### config.mk
export PLATFORM = ihp-sg13g2
export DESIGN_NAME = beep_melody_seq_flat
export DESIGN_NICKNAME = d
export VERILOG_FILES = /design/src/rtl/beep_melody_seq_if.sv /design/src/rtl/beep_melody_seq.sv /design/src/flat_wrapper.sv
export SDC_FILE = /design/constraint.sdc
export NUM_CORES = 1
export LEC_CHECK = 0
export ABC_AREA = 0
export BUFFER_PORTS_ARGS = -buffer_cell sg13g2_buf_1
export CAP_MARGIN = 20
export CORE_UTILIZATION = 45
export CTS_BUF_LIST = sg13g2_buf_8
export CTS_CLUSTER_DIAMETER = 60
export DETAILED_ROUTE_END_ITERATION = 8
export PLACE_DENSITY = 0.77
export SKIP_CTS_REPAIR_TIMING = 1
export SLEW_MARGIN = 30
export SYNTH_ARGS = -nofsm -noshare
export SYNTH_HDL_FRONTEND = slang
export SYNTH_SLANG_ARGS = --single-unit
### constraint.sdc
create_clock -name sys_clk -period 3.8 [get_ports sys_clk]
set_input_delay 0.57 -clock sys_clk [delete_from_list [all_inputs] [get_ports sys_clk]]
set_output_delay 0.57 -clock sys_clk [all_outputs]
set_load 0.03 [all_outputs]
### src/rtl/beep_melody_seq_if.sv
// Score-ROM and tone-generator signal bundle for the melody sequencer.
// The slave side is the sequencer; the master side drives control and ROM data.
interface beep_melody_seq_if #(
  parameter int unsigned ADDR_W = 6
);
  logic              start;
  logic              stop;
  logic              loop_en;
  logic [ADDR_W-1:0] rom_addr;
  logic [7:0]        rom_data;
  logic [17:0]       note_period;
  logic              tone_en;
  logic              note_start;
  logic              busy;
  logic              done;

  modport slave (
    input  start, stop, loop_en, rom_data,
    output rom_addr, note_period, tone_en, note_start, busy, done
  );

  modport master (
    output start, stop, loop_en, rom_data,
    input  rom_addr, note_period, tone_en, note_start, busy, done
  );
endinterface

### src/rtl/beep_melody_seq.sv
// Melody sequencer: walks a score ROM and drives note period / tone enable
// for the downstream beep tone generator, timing each note in beats.
module beep_melody_seq #(
  parameter logic [24:0] BEAT_CNT_MAX = 25'd24_999_999,
  parameter logic [24:0] GAP_CYCLES   = 25'd2_500_000,
  parameter int unsigned ADDR_W       = 6,
  parameter logic [17:0] DO           = 18'd190839,
  parameter logic [17:0] RE           = 18'd170067,
  parameter logic [17:0] MI           = 18'd151415,
  parameter logic [17:0] FA           = 18'd143265,
  parameter logic [17:0] SO           = 18'd127550,
  parameter logic [17:0] LA           = 18'd113635,
  parameter logic [17:0] XI           = 18'd101214
) (
  input  logic               sys_clk,
  input  logic               sys_rst,
  beep_melody_seq_if.slave   bus
);

  localparam logic [2:0] S_IDLE   = 3'd0;
  localparam logic [2:0] S_FETCH  = 3'd1;
  localparam logic [2:0] S_DECODE = 3'd2;
  localparam logic [2:0] S_PLAY   = 3'd3;
  localparam logic [2:0] S_GAP    = 3'd4;
  localparam logic [2:0] S_DONE   = 3'd5;

  // Beat-counter value on the last sounding cycle of a note's final beat;
  // the remaining cycles of that beat form the articulation gap.
  localparam logic [24:0] PLAY_LAST = BEAT_CNT_MAX - GAP_CYCLES;

  logic [2:0]        state,       state_n;
  logic [ADDR_W-1:0] rom_addr,    rom_addr_n;
  logic [17:0]       note_period, note_period_n;
  logic              tone_en,     tone_en_n;
  logic              note_start,  note_start_n;
  logic              busy,        busy_n;
  logic              done,        done_n;
  logic [24:0]       beat_cnt,    beat_cnt_n;
  logic [3:0]        beats_left,  beats_left_n;

  logic       rom_end;
  logic [2:0] rom_code;
  logic [3:0] rom_dur;

  assign rom_end  = bus.rom_data[7];
  assign rom_code = bus.rom_data[6:4];
  assign rom_dur  = bus.rom_data[3:0];

  function automatic logic [17:0] code_period(input logic [2:0] code);
    case (code)
      3'd1:    code_period = DO;
      3'd2:    code_period = RE;
      3'd3:    code_period = MI;
      3'd4:    code_period = FA;
      3'd5:    code_period = SO;
      3'd6:    code_period = LA;
      3'd7:    code_period = XI;
      default: code_period = '0;
    endcase
  endfunction

  always_comb begin
    state_n       = state;
    rom_addr_n    = rom_addr;
    note_period_n = note_period;
    tone_en_n     = tone_en;
    note_start_n  = 1'b0;
    busy_n        = busy;
    done_n        = 1'b0;
    beat_cnt_n    = beat_cnt;
    beats_left_n  = beats_left;

    case (state)
      S_IDLE: begin
        if (bus.start && !bus.stop) begin
          state_n    = S_FETCH;
          rom_addr_n = '0;
          busy_n     = 1'b1;
        end
      end

      S_FETCH: state_n = S_DECODE;

      S_DECODE: begin
        if (!rom_end) begin
          state_n       = S_PLAY;
          note_period_n = code_period(rom_code);
          tone_en_n     = (rom_code != 3'd0);
          note_start_n  = 1'b1;
          beats_left_n  = (rom_dur == 4'd0) ? 4'd1 : rom_dur;
          beat_cnt_n    = '0;
        end else if (bus.loop_en && (rom_addr != '0)) begin
          state_n    = S_FETCH;
          rom_addr_n = '0;
        end else begin
          state_n = S_DONE;
          done_n  = 1'b1;
        end
      end

      S_PLAY: begin
        if (beat_cnt == BEAT_CNT_MAX) begin
          beat_cnt_n   = '0;
          beats_left_n = beats_left - 4'd1;
        end else begin
          beat_cnt_n = beat_cnt + 25'd1;
        end
        if ((beats_left == 4'd1) && (beat_cnt == PLAY_LAST)) begin
          tone_en_n = 1'b0;
          if (GAP_CYCLES == '0) begin
            state_n    = S_FETCH;
            rom_addr_n = rom_addr + ADDR_W'(1);
          end else begin
            state_n = S_GAP;
          end
        end
      end

      // Gap keeps counting the final beat, so note length stays beat-aligned.
      S_GAP: begin
        if (beat_cnt == BEAT_CNT_MAX) begin
          state_n      = S_FETCH;
          beat_cnt_n   = '0;
          beats_left_n = '0;
          rom_addr_n   = rom_addr + ADDR_W'(1);
        end else begin
          beat_cnt_n = beat_cnt + 25'd1;
        end
      end

      S_DONE: begin
        state_n       = S_IDLE;
        busy_n        = 1'b0;
        rom_addr_n    = '0;
        note_period_n = '0;
      end

      default: begin
        state_n       = S_IDLE;
        busy_n        = 1'b0;
        rom_addr_n    = '0;
        note_period_n = '0;
        tone_en_n     = 1'b0;
        beat_cnt_n    = '0;
        beats_left_n  = '0;
      end
    endcase

    if (bus.stop && (state != S_IDLE)) begin
      state_n       = S_IDLE;
      rom_addr_n    = '0;
      note_period_n = '0;
      tone_en_n     = 1'b0;
      note_start_n  = 1'b0;
      busy_n        = 1'b0;
      done_n        = 1'b0;
      beat_cnt_n    = '0;
      beats_left_n  = '0;
    end
  end

  always_ff @(posedge sys_clk) begin
    if (sys_rst) begin
      state       <= S_IDLE;
      rom_addr    <= '0;
      note_period <= '0;
      tone_en     <= 1'b0;
      note_start  <= 1'b0;
      busy        <= 1'b0;
      done        <= 1'b0;
      beat_cnt    <= '0;
      beats_left  <= '0;
    end else begin
      state       <= state_n;
      rom_addr    <= rom_addr_n;
      note_period <= note_period_n;
      tone_en     <= tone_en_n;
      note_start  <= note_start_n;
      busy        <= busy_n;
      done        <= done_n;
      beat_cnt    <= beat_cnt_n;
      beats_left  <= beats_left_n;
    end
  end

  assign bus.rom_addr    = rom_addr;
  assign bus.note_period = note_period;
  assign bus.tone_en     = tone_en;
  assign bus.note_start  = note_start;
  assign bus.busy        = busy;
  assign bus.done        = done;

endmodule
### src/flat_wrapper.sv
// flat-port wrapper written by rule: the top's interface ports become plain ports
module beep_melody_seq_flat 
#(
  parameter logic [24:0] BEAT_CNT_MAX = 25'd24_999_999,
  parameter logic [24:0] GAP_CYCLES   = 25'd2_500_000,
  parameter int unsigned ADDR_W       = 6,
  parameter logic [17:0] DO           = 18'd190839,
  parameter logic [17:0] RE           = 18'd170067,
  parameter logic [17:0] MI           = 18'd151415,
  parameter logic [17:0] FA           = 18'd143265,
  parameter logic [17:0] SO           = 18'd127550,
  parameter logic [17:0] LA           = 18'd113635,
  parameter logic [17:0] XI           = 18'd101214
)
  (sys_clk, sys_rst, bus_start, bus_stop, bus_loop_en, bus_rom_data, bus_rom_addr, bus_note_period, bus_tone_en, bus_note_start, bus_busy, bus_done);
  beep_melody_seq_if #(.ADDR_W(ADDR_W)) bus_i ();
  input  logic sys_clk;
  input  logic sys_rst;
  input wire logic [$bits(bus_i.start)-1:0] bus_start;
  input wire logic [$bits(bus_i.stop)-1:0] bus_stop;
  input wire logic [$bits(bus_i.loop_en)-1:0] bus_loop_en;
  input wire logic [$bits(bus_i.rom_data)-1:0] bus_rom_data;
  output wire logic [$bits(bus_i.rom_addr)-1:0] bus_rom_addr;
  output wire logic [$bits(bus_i.note_period)-1:0] bus_note_period;
  output wire logic [$bits(bus_i.tone_en)-1:0] bus_tone_en;
  output wire logic [$bits(bus_i.note_start)-1:0] bus_note_start;
  output wire logic [$bits(bus_i.busy)-1:0] bus_busy;
  output wire logic [$bits(bus_i.done)-1:0] bus_done;
  assign bus_i.start = bus_start;
  assign bus_i.stop = bus_stop;
  assign bus_i.loop_en = bus_loop_en;
  assign bus_i.rom_data = bus_rom_data;
  assign bus_rom_addr = bus_i.rom_addr;
  assign bus_note_period = bus_i.note_period;
  assign bus_tone_en = bus_i.tone_en;
  assign bus_note_start = bus_i.note_start;
  assign bus_busy = bus_i.busy;
  assign bus_done = bus_i.done;
  beep_melody_seq #(.BEAT_CNT_MAX(BEAT_CNT_MAX), .GAP_CYCLES(GAP_CYCLES), .ADDR_W(ADDR_W), .DO(DO), .RE(RE), .MI(MI), .FA(FA), .SO(SO), .LA(LA), .XI(XI)) u_core (.sys_clk(sys_clk), .sys_rst(sys_rst), .bus(bus_i));
endmodule
==> results of run 1 <==
## cell type report
class / instances / area [um2]
clock buffer: 17 / 401
clock inverter: 4 / 21.8
fill: 724 / 5450
inverter: 16 / 87.1
multi-input combinational: 289 / 2730
sequential: 60 / 2940
tie: 60 / 435
timing repair buffer: 56 / 406
## synthesized netlist by cell type
cell      count  share of area
a21o_1        6          0.013
o21ai_1      23          0.036
xnor2_1      13          0.032
dfrbpq_1     60           0.50
nand4_1      12          0.022
buf_8         1         0.0040
and4_2        1         0.0028
nor3_1       14          0.022
or2_1         7          0.011
nand2b_2      1         0.0025
nand3b_1      3         0.0065
nor2b_1      10          0.015
nand2_1      28          0.035
and2_1       11          0.017
and3_1        4         0.0086
or4_1         2         0.0049
a22oi_1      10          0.018
or3_1         2         0.0043
buf_1        11          0.014
nor4_2        1         0.0037
nand3_1      12          0.019
nor2_1       63          0.078
a21oi_1      41          0.063
inv_1        16          0.015
nand2_2       1         0.0019
xor2_1        9          0.022
tiehi         1         0.0012
nor4_1        8          0.015
nand2b_1      6         0.0093
buf_2         1         0.0015
a221oi_1      1         0.0025
## sequential cells by signal, summed over array words and instances (netlist names)
register	flops
u_core.beat_cnt	25
u_core.bus.note_period	18
u_core.bus.rom_addr	6
u_core.beats_left	4
u_core.state	3
u_core.bus.busy	1
u_core.bus.done	1
u_core.bus.note_start	1
u_core.bus.tone_en	1
## how the worst max path moves through the flow
stage	end	slack, ns	cells after the start
final	u_core.beat_cnt[24]$_SDFFE_PP0P_	2.10	7
after global routing	u_core.beat_cnt[24]$_SDFFE_PP0P_	1.97	7
after CTS	u_core.beats_left[0]$_SDFFE_PP0P_	2.10	7
after detailed placement	u_core.beat_cnt[24]$_SDFFE_PP0P_	1.89	7
after global placement	u_core.beat_cnt[24]$_SDFFE_PP0P_	1.98	7
after floorplan	u_core.beat_cnt[24]$_SDFFE_PP0P_	2.23	6
## metrics by stage
| stage | hold WS, ns | instance area [um2] | setup WS, ns |
|---|---|---|---|
| detailed placement | 0.288 | 6600 | 1.89 |
| CTS | 0.294 | 7020 | 2.10 |
| global route | 0.314 | 7020 | 1.97 |
| global placement | 0.286 | 6600 | 1.98 |
| finish | 0.292 | 7020 | 2.10 |
| floorplan | 0.292 | 6300 | 2.23 |
## kinds of logic (layout without fill, tap and decap cells)
| group | after synthesis | after routing | share of synthesized area |
|---|---|---|---|
| AO/OA/AOI/OAI | 81 | 81 | 0.133 |
| XOR/XNOR | 22 | 22 | 0.0544 |
| buffers and inverters | 29 | 93 | 0.0340 |
| flip-flops | 60 | 60 | 0.500 |
| other | 1 | 60 | 0.00124 |
| AND/OR/NAND/NOR | 186 | 186 | 0.277 |
## routing by layer
metal	vias to the layer above	global-route usage	share of wire
Metal1	1543	-	-
Metal2	1261	0.173	0.53
Metal3	40	0.109	0.44
Metal4	0	0	0.021
Metal5	-	0	0
## critical path: stages
cell and delay [ns]:
buf_1 0.08, nor2b_1 0.09, o21ai_1 0.34, nand4_1 0.28
nor4_2 0.22, nand3b_1 0.12, a21oi_1 0.09
## power groups by stage
stage               clock, uW  combinational, uW  sequential, uW
floorplan                   0               57.5             878
global placement            0               78.9             875
detailed placement          0               81.1             875
CTS                       520               81.5             868
global route              546               94.8             868
finish                    511               82.9             868
==> impl_metrics.toml, run 1 <==
[layout]
drive_gt1_frac = 0.0418
fin_cells = 502
final_common_cell = "nor2_1"
syn_to_final_growth_pct = 19.5
nNetsFinal = 513
layout_common_cells = "nor2_1, dfrbpq_1, tiehi"
antenna_cells = 0
fin_util = 0.563

[critical_path]
crit_path_start_kind = "input pin"
r2r_slack_ns = 2.12
cp.arrival_ns = 1.79
critical_path_class = "in -> reg"
crit_path_end_kind = "flop"
startpoint = "bus_rom_data[7]"
r2r-start = "u_core.beat_cnt[2]$_SDFFE_PP0P_"
critical_path_required_ns = 3.90
r2r_end = "u_core.beats_left[0]$_SDFFE_PP0P_"
cp_max_fo = 7
r2r_cells = 7

[sta]
hold_viol_final = 0
tightestPinTransition_ns = 0.440
setup_tns_ns = 0
rsz0062_at_grt = "no"
clock.fmax_mhz = 589
slew_viol_final = 0
drv_fanout = 1
slew_headroom = 0.825
period_share = 0.447
finalSetupViolCount = 0
period_minus_slack_ns = 1.70
skew_ns = 0.00764

[drt]
drtIter0Drc = 142
viasPerCell = 5.67
drc_errors = 0
postRouteAntennaNets = 0
drt_pass1_iterations = 4
wl_um = 10300
post_drt_wl_per_cell_um = 20.5
drt-metal2-wl_um = 5500
dr_wl_metal4_um = 220
metal3_wirelength_um = 4570
vias = 2844

[synthesis]
yosysUniqueCellTypes = 31
ys_seq_area_frac = 0.500
synth_cells = 379
yosys_warnings = 1
ys_seq_elements = 60
synth_area_um2 = 5880
avgSynthCellArea_um2 = 15.5

[cts]
clock_latency_ns = 0.23
cts_tree = "built"
cts-buffers-inserted = 17
clk_path_buf_depth = 2
cts.sinks = 60
clk_pin_slew_ns = 0.03
cts.root.buffer_cell = "buf_8"
htreeDepth = 4

[pwr]
vdd_ir_drop_max_mv = 3.74
switching_share = 0.169
p_leak_uw = 0.364
p_sw_uw = 247
p_seq_frac = 0.594
p_int_uw = 1210
power.total_uw = 1460
clkPwrFrac = 0.350
power_density_nw_per_um2 = 208
combPwrFrac = 0.057

[job]
drv_cap = 0

[placed_design]
portBuffers = 40
dp_cells = 481
gp_congestion = 0.490
hpwl_um = 8030

[floorplanning]
placeableCoreArea_um2 = 12500
row_count = 29
die-area_um2 = 22300
fp.dieW_um = 149
taps = 0
die_y_um = 149
initial_utilization = 0.471
num_io_pins = 41

[global_route]
grt_max_degree = 17
grt_pass1_vias = 2935
overflow = 0
grt_usage = 0.0687
antenna_found_initial = 0
grt_pass1_wl_um = 17500

[hold_path]
holdPathStages = 2
min-delay-start = "u_core.bus.note_period[16]$_SDFFE_PP0P_"
holdCritPathClass = "reg -> reg"
worstHoldEndpoint = "u_core.bus.note_period[16]$_SDFFE_PP0P_"

[status]
violations = "fanout limit"
status = "finished, violations left"
No activity file was read; power rests on OpenSTA's default activity.
==> run 2: changes to the inputs <==
PLACE_DENSITY = 0.8   (was 0.77)
clock period = 1.45 ns   (was 3.8 ns; I/O delays follow)
==> run 2 against run 1 <==
  * The flow still finishes with violations (fanout limit)
  * Wire length is 7.3% higher
  * Critical path depth stayed put
  * Non-clock buffer count is 26 higher
  * Global-route usage is 0.16 points higher
  * Die area stayed put
  * Critical endpoint unchanged
  * Largest cell class unchanged
==> impl_metrics.toml, run 2 (same netlist as run 1, synthesis figures left out) <==
[sta]
slew_viol_final = 0
drv_fanout = 1
tightestPinTransition_ns = 0.357
clock.fmax_mhz = 732
worst_slack_ns = 0.0837
slew_headroom = 0.858
period_minus_slack_ns = 1.37
holdWs_ns = 0.179
finalSetupViolCount = 0
hold_viol_final = 0
skew_ns = 0.00461
period_share = 0.942

[layout]
layout_common_cells = "buf_1, nor2_1, tiehi"
fin_util = 0.585
regArea_um2 = 2950
antenna_cells = 0
largestRegisters = "u_core.beat_cnt: 25 flops, u_core.bus.note_period: 18 flops, u_core.bus.rom_addr: 6 flops"
largest-register = "u_core.beat_cnt"
nFillCells = 671
syn_to_final_growth_pct = 24.1
drive_gt1_frac = 0.0701
final_common_cell = "buf_1"
nNetsFinal = 539
multiInputGateArea_um2 = 2750
largest_reg_flops = 25

[global_route]
grt_pass1_vias = 2943
grt_pass1_wl_um = 17700
antenna_found_initial = 0
grt_max_degree = 17
grt_usage = 0.0703
overflow = 0

[critical_path]
r2r-start = "u_core.beat_cnt[11]$_SDFFE_PP0P_"
crit_path_end_kind = "flop"
critical_path_required_ns = 1.54
slowest_delay_ns = 0.22
cp.arrival_ns = 1.46
crit_chain = "nand3_1, nor4_2, nand3_1, buf_4, nor4_2, nand3b_1, a21oi_1"
cp_slowest_cell = "dfrbpq_1"
r2r_slack_ns = 0.08
r2r_cells = 7
cp_max_fo = 5
critical_path_class = "reg -> reg"
r2r_end = "u_core.beat_cnt[24]$_SDFFE_PP0P_"
crit_path_start_kind = "flop"

[placed_design]
portBuffers = 40
gp_congestion = 0.496
pre_cts_ws_ns = -0.0409
hpwl_um = 8370

[pwr]
p_leak_uw = 0.355
power.total_uw = 3850
power_density_nw_per_um2 = 529
vdd_ir_drop_max_mv = 8.42

[hold_path]
holdPathStages = 2
min-delay-start = "sys_rst"
worstHoldEndpoint = "u_core.bus.busy$_SDFFE_PP0P_"
holdCritPathClass = "in -> reg"

[drt]
viasPerCell = 5.69
drt_pass1_iterations = 4
vias = 3002
drc_errors = 0
postRouteAntennaNets = 0
drtIter0Drc = 252
post_drt_wl_per_cell_um = 20.9
wl_um = 11000

[cts]
clk_pin_slew_ns = 0.03
cts-buffers-inserted = 17
clk_path_buf_depth = 2
cts.root.buffer_cell = "buf_8"
clock_latency_ns = 0.22
htreeDepth = 4
cts.sinks = 60
cts_tree = "built"

[floorplanning]
initial_utilization = 0.471
placeableCoreArea_um2 = 12500
die_y_um = 149
taps = 0
num_io_pins = 41
row_count = 29
fp.dieW_um = 149
die-area_um2 = 22300

[status]
status = "finished, violations left"
violations = "fanout limit"

[job]
drv_cap = 0
-- run 2: cell count changes in the layout (fill, tap and decap cells not counted), moves of 4 or more --
cell	previous run	this run
dfrbpq_2	0	4
buf_2	0	5
buf_4	0	4
buf_1	56	72
dfrbpq_1	60	56
-- run 2: metal layers --
metal | vias up | part of all wire | wire length [um] | GRT usage
Metal1 | 1589 | - | - | -
Metal2 | 1341 | 0.53 | 5900 | 0.176
Metal3 | 72 | 0.44 | 4810 | 0.113
Metal4 | 0 | 0.029 | 324 | 0
Metal5 | - | 0 | 0 | 0
-- run 2: worst max-delay path, delay by kind of cell, from the launching register on --
family,cells,cell delay [ns]
buf+inv,1,0.12
compound gates,1,0.10
simple gates,5,0.81
flops,1,0.22
-- run 2: how the worst max path moves through the flow --
stage / start / cells past startpoint / slack, ns / end
2_1_floorplan: u_core.beat_cnt[2]$_SDFFE_PP0P_ / 6 / 0.12 / u_core.bus.rom_addr[4]$_SDFFE_PP0P_
3_3_place_gp: u_core.beat_cnt[7]$_SDFFE_PP0P_ / 6 / 0.02 / u_core.beat_cnt[24]$_SDFFE_PP0P_
3_5_place_dp: u_core.beat_cnt[6]$_SDFFE_PP0P_ / 6 / -0.04 / u_core.beat_cnt[24]$_SDFFE_PP0P_
4_1_cts: u_core.beat_cnt[6]$_SDFFE_PP0P_ / 6 / -0.05 / u_core.beat_cnt[24]$_SDFFE_PP0P_
5_1_grt: u_core.beat_cnt[10]$_SDFFE_PP0P_ / 7 / -0.03 / u_core.beat_cnt[24]$_SDFFE_PP0P_
6_report: u_core.beat_cnt[11]$_SDFFE_PP0P_ / 7 / 0.08 / u_core.beat_cnt[24]$_SDFFE_PP0P_
-- run 2: power breakdown --
part / switching [uW] / internal [uW] / total (uW)
Combinational: 162 / 75.2 / 237
Sequential: 12.0 / 2270 / 2280
Clock: 481 / 858 / 1340
-- run 2: area by class of cell --
type	count	share of cell area
Sequential cell	60	0.404
Multi-Input combinational cell	289	0.377
Timing Repair Buffer	82	0.0891
Tie cell	60	0.0597
Clock buffer	17	0.0550
Inverter	16	0.0119
Clock inverter	4	0.00299
-- run 2: per-stage QoR --
step	TNS [ns]	instances	instance area, um2
2_1_floorplan	0	438	6300
3_3_place_gp	0	501	6790
3_5_place_dp	-0.0437	501	6790
4_1_cts	-0.0668	522	7210
5_1_grt	-0.0726	528	7290
6_report	0	528	7290
==> run 3: changes to the inputs <==
--- a/config.mk
+++ b/config.mk
@@ -19,2 +19,3 @@
 export SYNTH_HDL_FRONTEND = slang
 export SYNTH_SLANG_ARGS = --single-unit
+export TNS_END_PERCENT = 100
==> constraint.sdc (replaced) <==
create_clock -name sys_clk -period 1.45 [get_ports sys_clk]
set_input_delay 0.0725 -clock sys_clk [delete_from_list [all_inputs] [get_ports sys_clk]]
set_output_delay 0.0725 -clock sys_clk [all_outputs]
set_load 0.03 [all_outputs]
==> run 3 against run 2 <==
  * Total power down 0.14%
  * Sequential cell count unchanged
  * The run still ends with fanout limit unresolved
  * Final area is 0.32% higher
  * Non-clock buffer count is 2 higher
  * Critical path type unchanged
==> impl_metrics.toml, run 3 (same netlist as run 1, synthesis figures left out) <==
[sta]
period_minus_slack_ns = 1.39
slew_headroom = 0.885
period_share = 0.955
clock.fmax_mhz = 722
worst_slack_ns = 0.0645
hold_viol_final = 0
slew_viol_final = 0
finalSetupViolCount = 0
drv_fanout = 1
rsz0062_at_grt = "yes"
skew_ns = 0.00350
tightestPinTransition_ns = 0.289

[critical_path]
r2r_end = "u_core.bus.rom_addr[5]$_SDFFE_PP0P_"
cp.arrival_ns = 1.49
r2r-start = "u_core.beat_cnt[14]$_SDFFE_PP0P_"
critical_path_class = "reg -> reg"
crit_path_start_kind = "flop"
cp_max_fo = 5
crit_buf_inv = 1
crit_chain = "and2_2, nand4_1, or4_1, a221oi_1, buf_2, a21o_1, a21oi_1"
critical_path_required_ns = 1.55
r2r_slack_ns = 0.06
cp_top_family = "simple AND/OR/NAND/NOR gates"
r2r_cells = 7
cp_slowest_cell = "or4_1"
slowest_delay_ns = 0.30
crit_path_end_kind = "flop"

[drt]
viasPerCell = 5.54
drt_pass1_iterations = 4
post_drt_wl_per_cell_um = 20.3
wl_um = 10800
dr_wl_metal4_um = 220
drtIter0Drc = 193
vias = 2935
drc_errors = 0
metal3_wirelength_um = 4640
drt-metal2-wl_um = 5910
postRouteAntennaNets = 0

[cts]
htreeDepth = 4
clk_path_buf_depth = 2
cts.root.buffer_cell = "buf_8"
clk_pin_slew_ns = 0.03
cts-buffers-inserted = 17
cts_tree = "built"
clock_latency_ns = 0.22
cts.sinks = 60

[hold_path]
holdCritPathClass = "in -> reg"
worstHoldEndpoint = "u_core.bus.busy$_SDFFE_PP0P_"
holdPathStages = 2
min-delay-start = "sys_rst"

[global_route]
antenna_found_initial = 0
grt_pass1_wl_um = 17500
overflow = 0
grt_max_degree = 17
grt_usage = 0.0695
grt_pass1_vias = 2988

[layout]
drive_gt1_frac = 0.0792
nNetsFinal = 541
layout_common_cells = "buf_1, nor2_1, tiehi"
fin_util = 0.587
largest_reg_flops = 25
final_common_cell = "buf_1"
largest-register = "u_core.beat_cnt"
fin_cells = 530
antenna_cells = 0
syn_to_final_growth_pct = 24.5
largestRegisters = "u_core.beat_cnt: 25 flops, u_core.bus.note_period: 18 flops, u_core.bus.rom_addr: 6 flops"

[placed_design]
hpwl_um = 8340
gp_congestion = 0.491
pre_cts_ws_ns = -0.0329
portBuffers = 40
dp_cells = 500

[pwr]
power.total_uw = 3850
vdd_ir_drop_max_mv = 6.89
power_density_nw_per_um2 = 526
p_leak_uw = 0.352

[status]
violations = "fanout limit"
status = "finished, violations left"

[job]
drv_cap = 0

[floorplanning]
initial_utilization = 0.471
num_io_pins = 41
placeableCoreArea_um2 = 12500
fp.dieW_um = 149
die-area_um2 = 22300
row_count = 29
die_y_um = 149
taps = 0
[run 3: cell type report]
class                           count  area, um2
Sequential cell                    60       2950
Multi-Input combinational cell    289       2760
Clock inverter                      4       21.8
Clock buffer                       17        401
Timing Repair Buffer               84        657
Tie cell                           60        435
Fill cell                         681       5150
Inverter                           16       87.1
[run 3: how the worst max path moves through the flow]
stage	end	slack [ns]	cells after the start	start
floorplan	u_core.bus.rom_addr[4]$_SDFFE_PP0P_	0.12	6	u_core.beat_cnt[2]$_SDFFE_PP0P_
global placement	u_core.beat_cnt[24]$_SDFFE_PP0P_	0.02	6	u_core.beat_cnt[7]$_SDFFE_PP0P_
detailed placement	u_core.beat_cnt[24]$_SDFFE_PP0P_	-0.03	6	u_core.beat_cnt[6]$_SDFFE_PP0P_
CTS	u_core.beat_cnt[24]$_SDFFE_PP0P_	-0.04	6	u_core.beat_cnt[6]$_SDFFE_PP0P_
global route	u_core.beats_left[0]$_SDFFE_PP0P_	-0.03	8	u_core.beat_cnt[2]$_SDFFE_PP0P_
finish	u_core.bus.rom_addr[5]$_SDFFE_PP0P_	0.06	7	u_core.beat_cnt[14]$_SDFFE_PP0P_
[run 3: stage by stage]
step           hold WS, ns  cell area (um2)  setup TNS [ns]
2_1_floorplan        0.125             6300               0
3_3_place_gp         0.256             6770               0
3_5_place_dp         0.253             6770         -0.0329
4_1_cts             0.0126             7190         -0.0455
5_1_grt             0.0333             7320         -0.0693
6_report            0.0216             7320               0
[run 3: per-layer routing]
| layer | vias to the layer above | track usage | part of all wire |
|---|---|---|---|
| Metal1 | 1592 | - | - |
| Metal3 | 50 | 0.107 | 0.43 |
| Metal4 | 0 | 0 | 0.020 |
| Metal2 | 1293 | 0.179 | 0.55 |
| Metal5 | - | 0 | 0 |
[run 3: where the power goes]
group	switching (uW)	internal, uW
clock network	481	858
logic	159	72.2
registers	12.2	2270
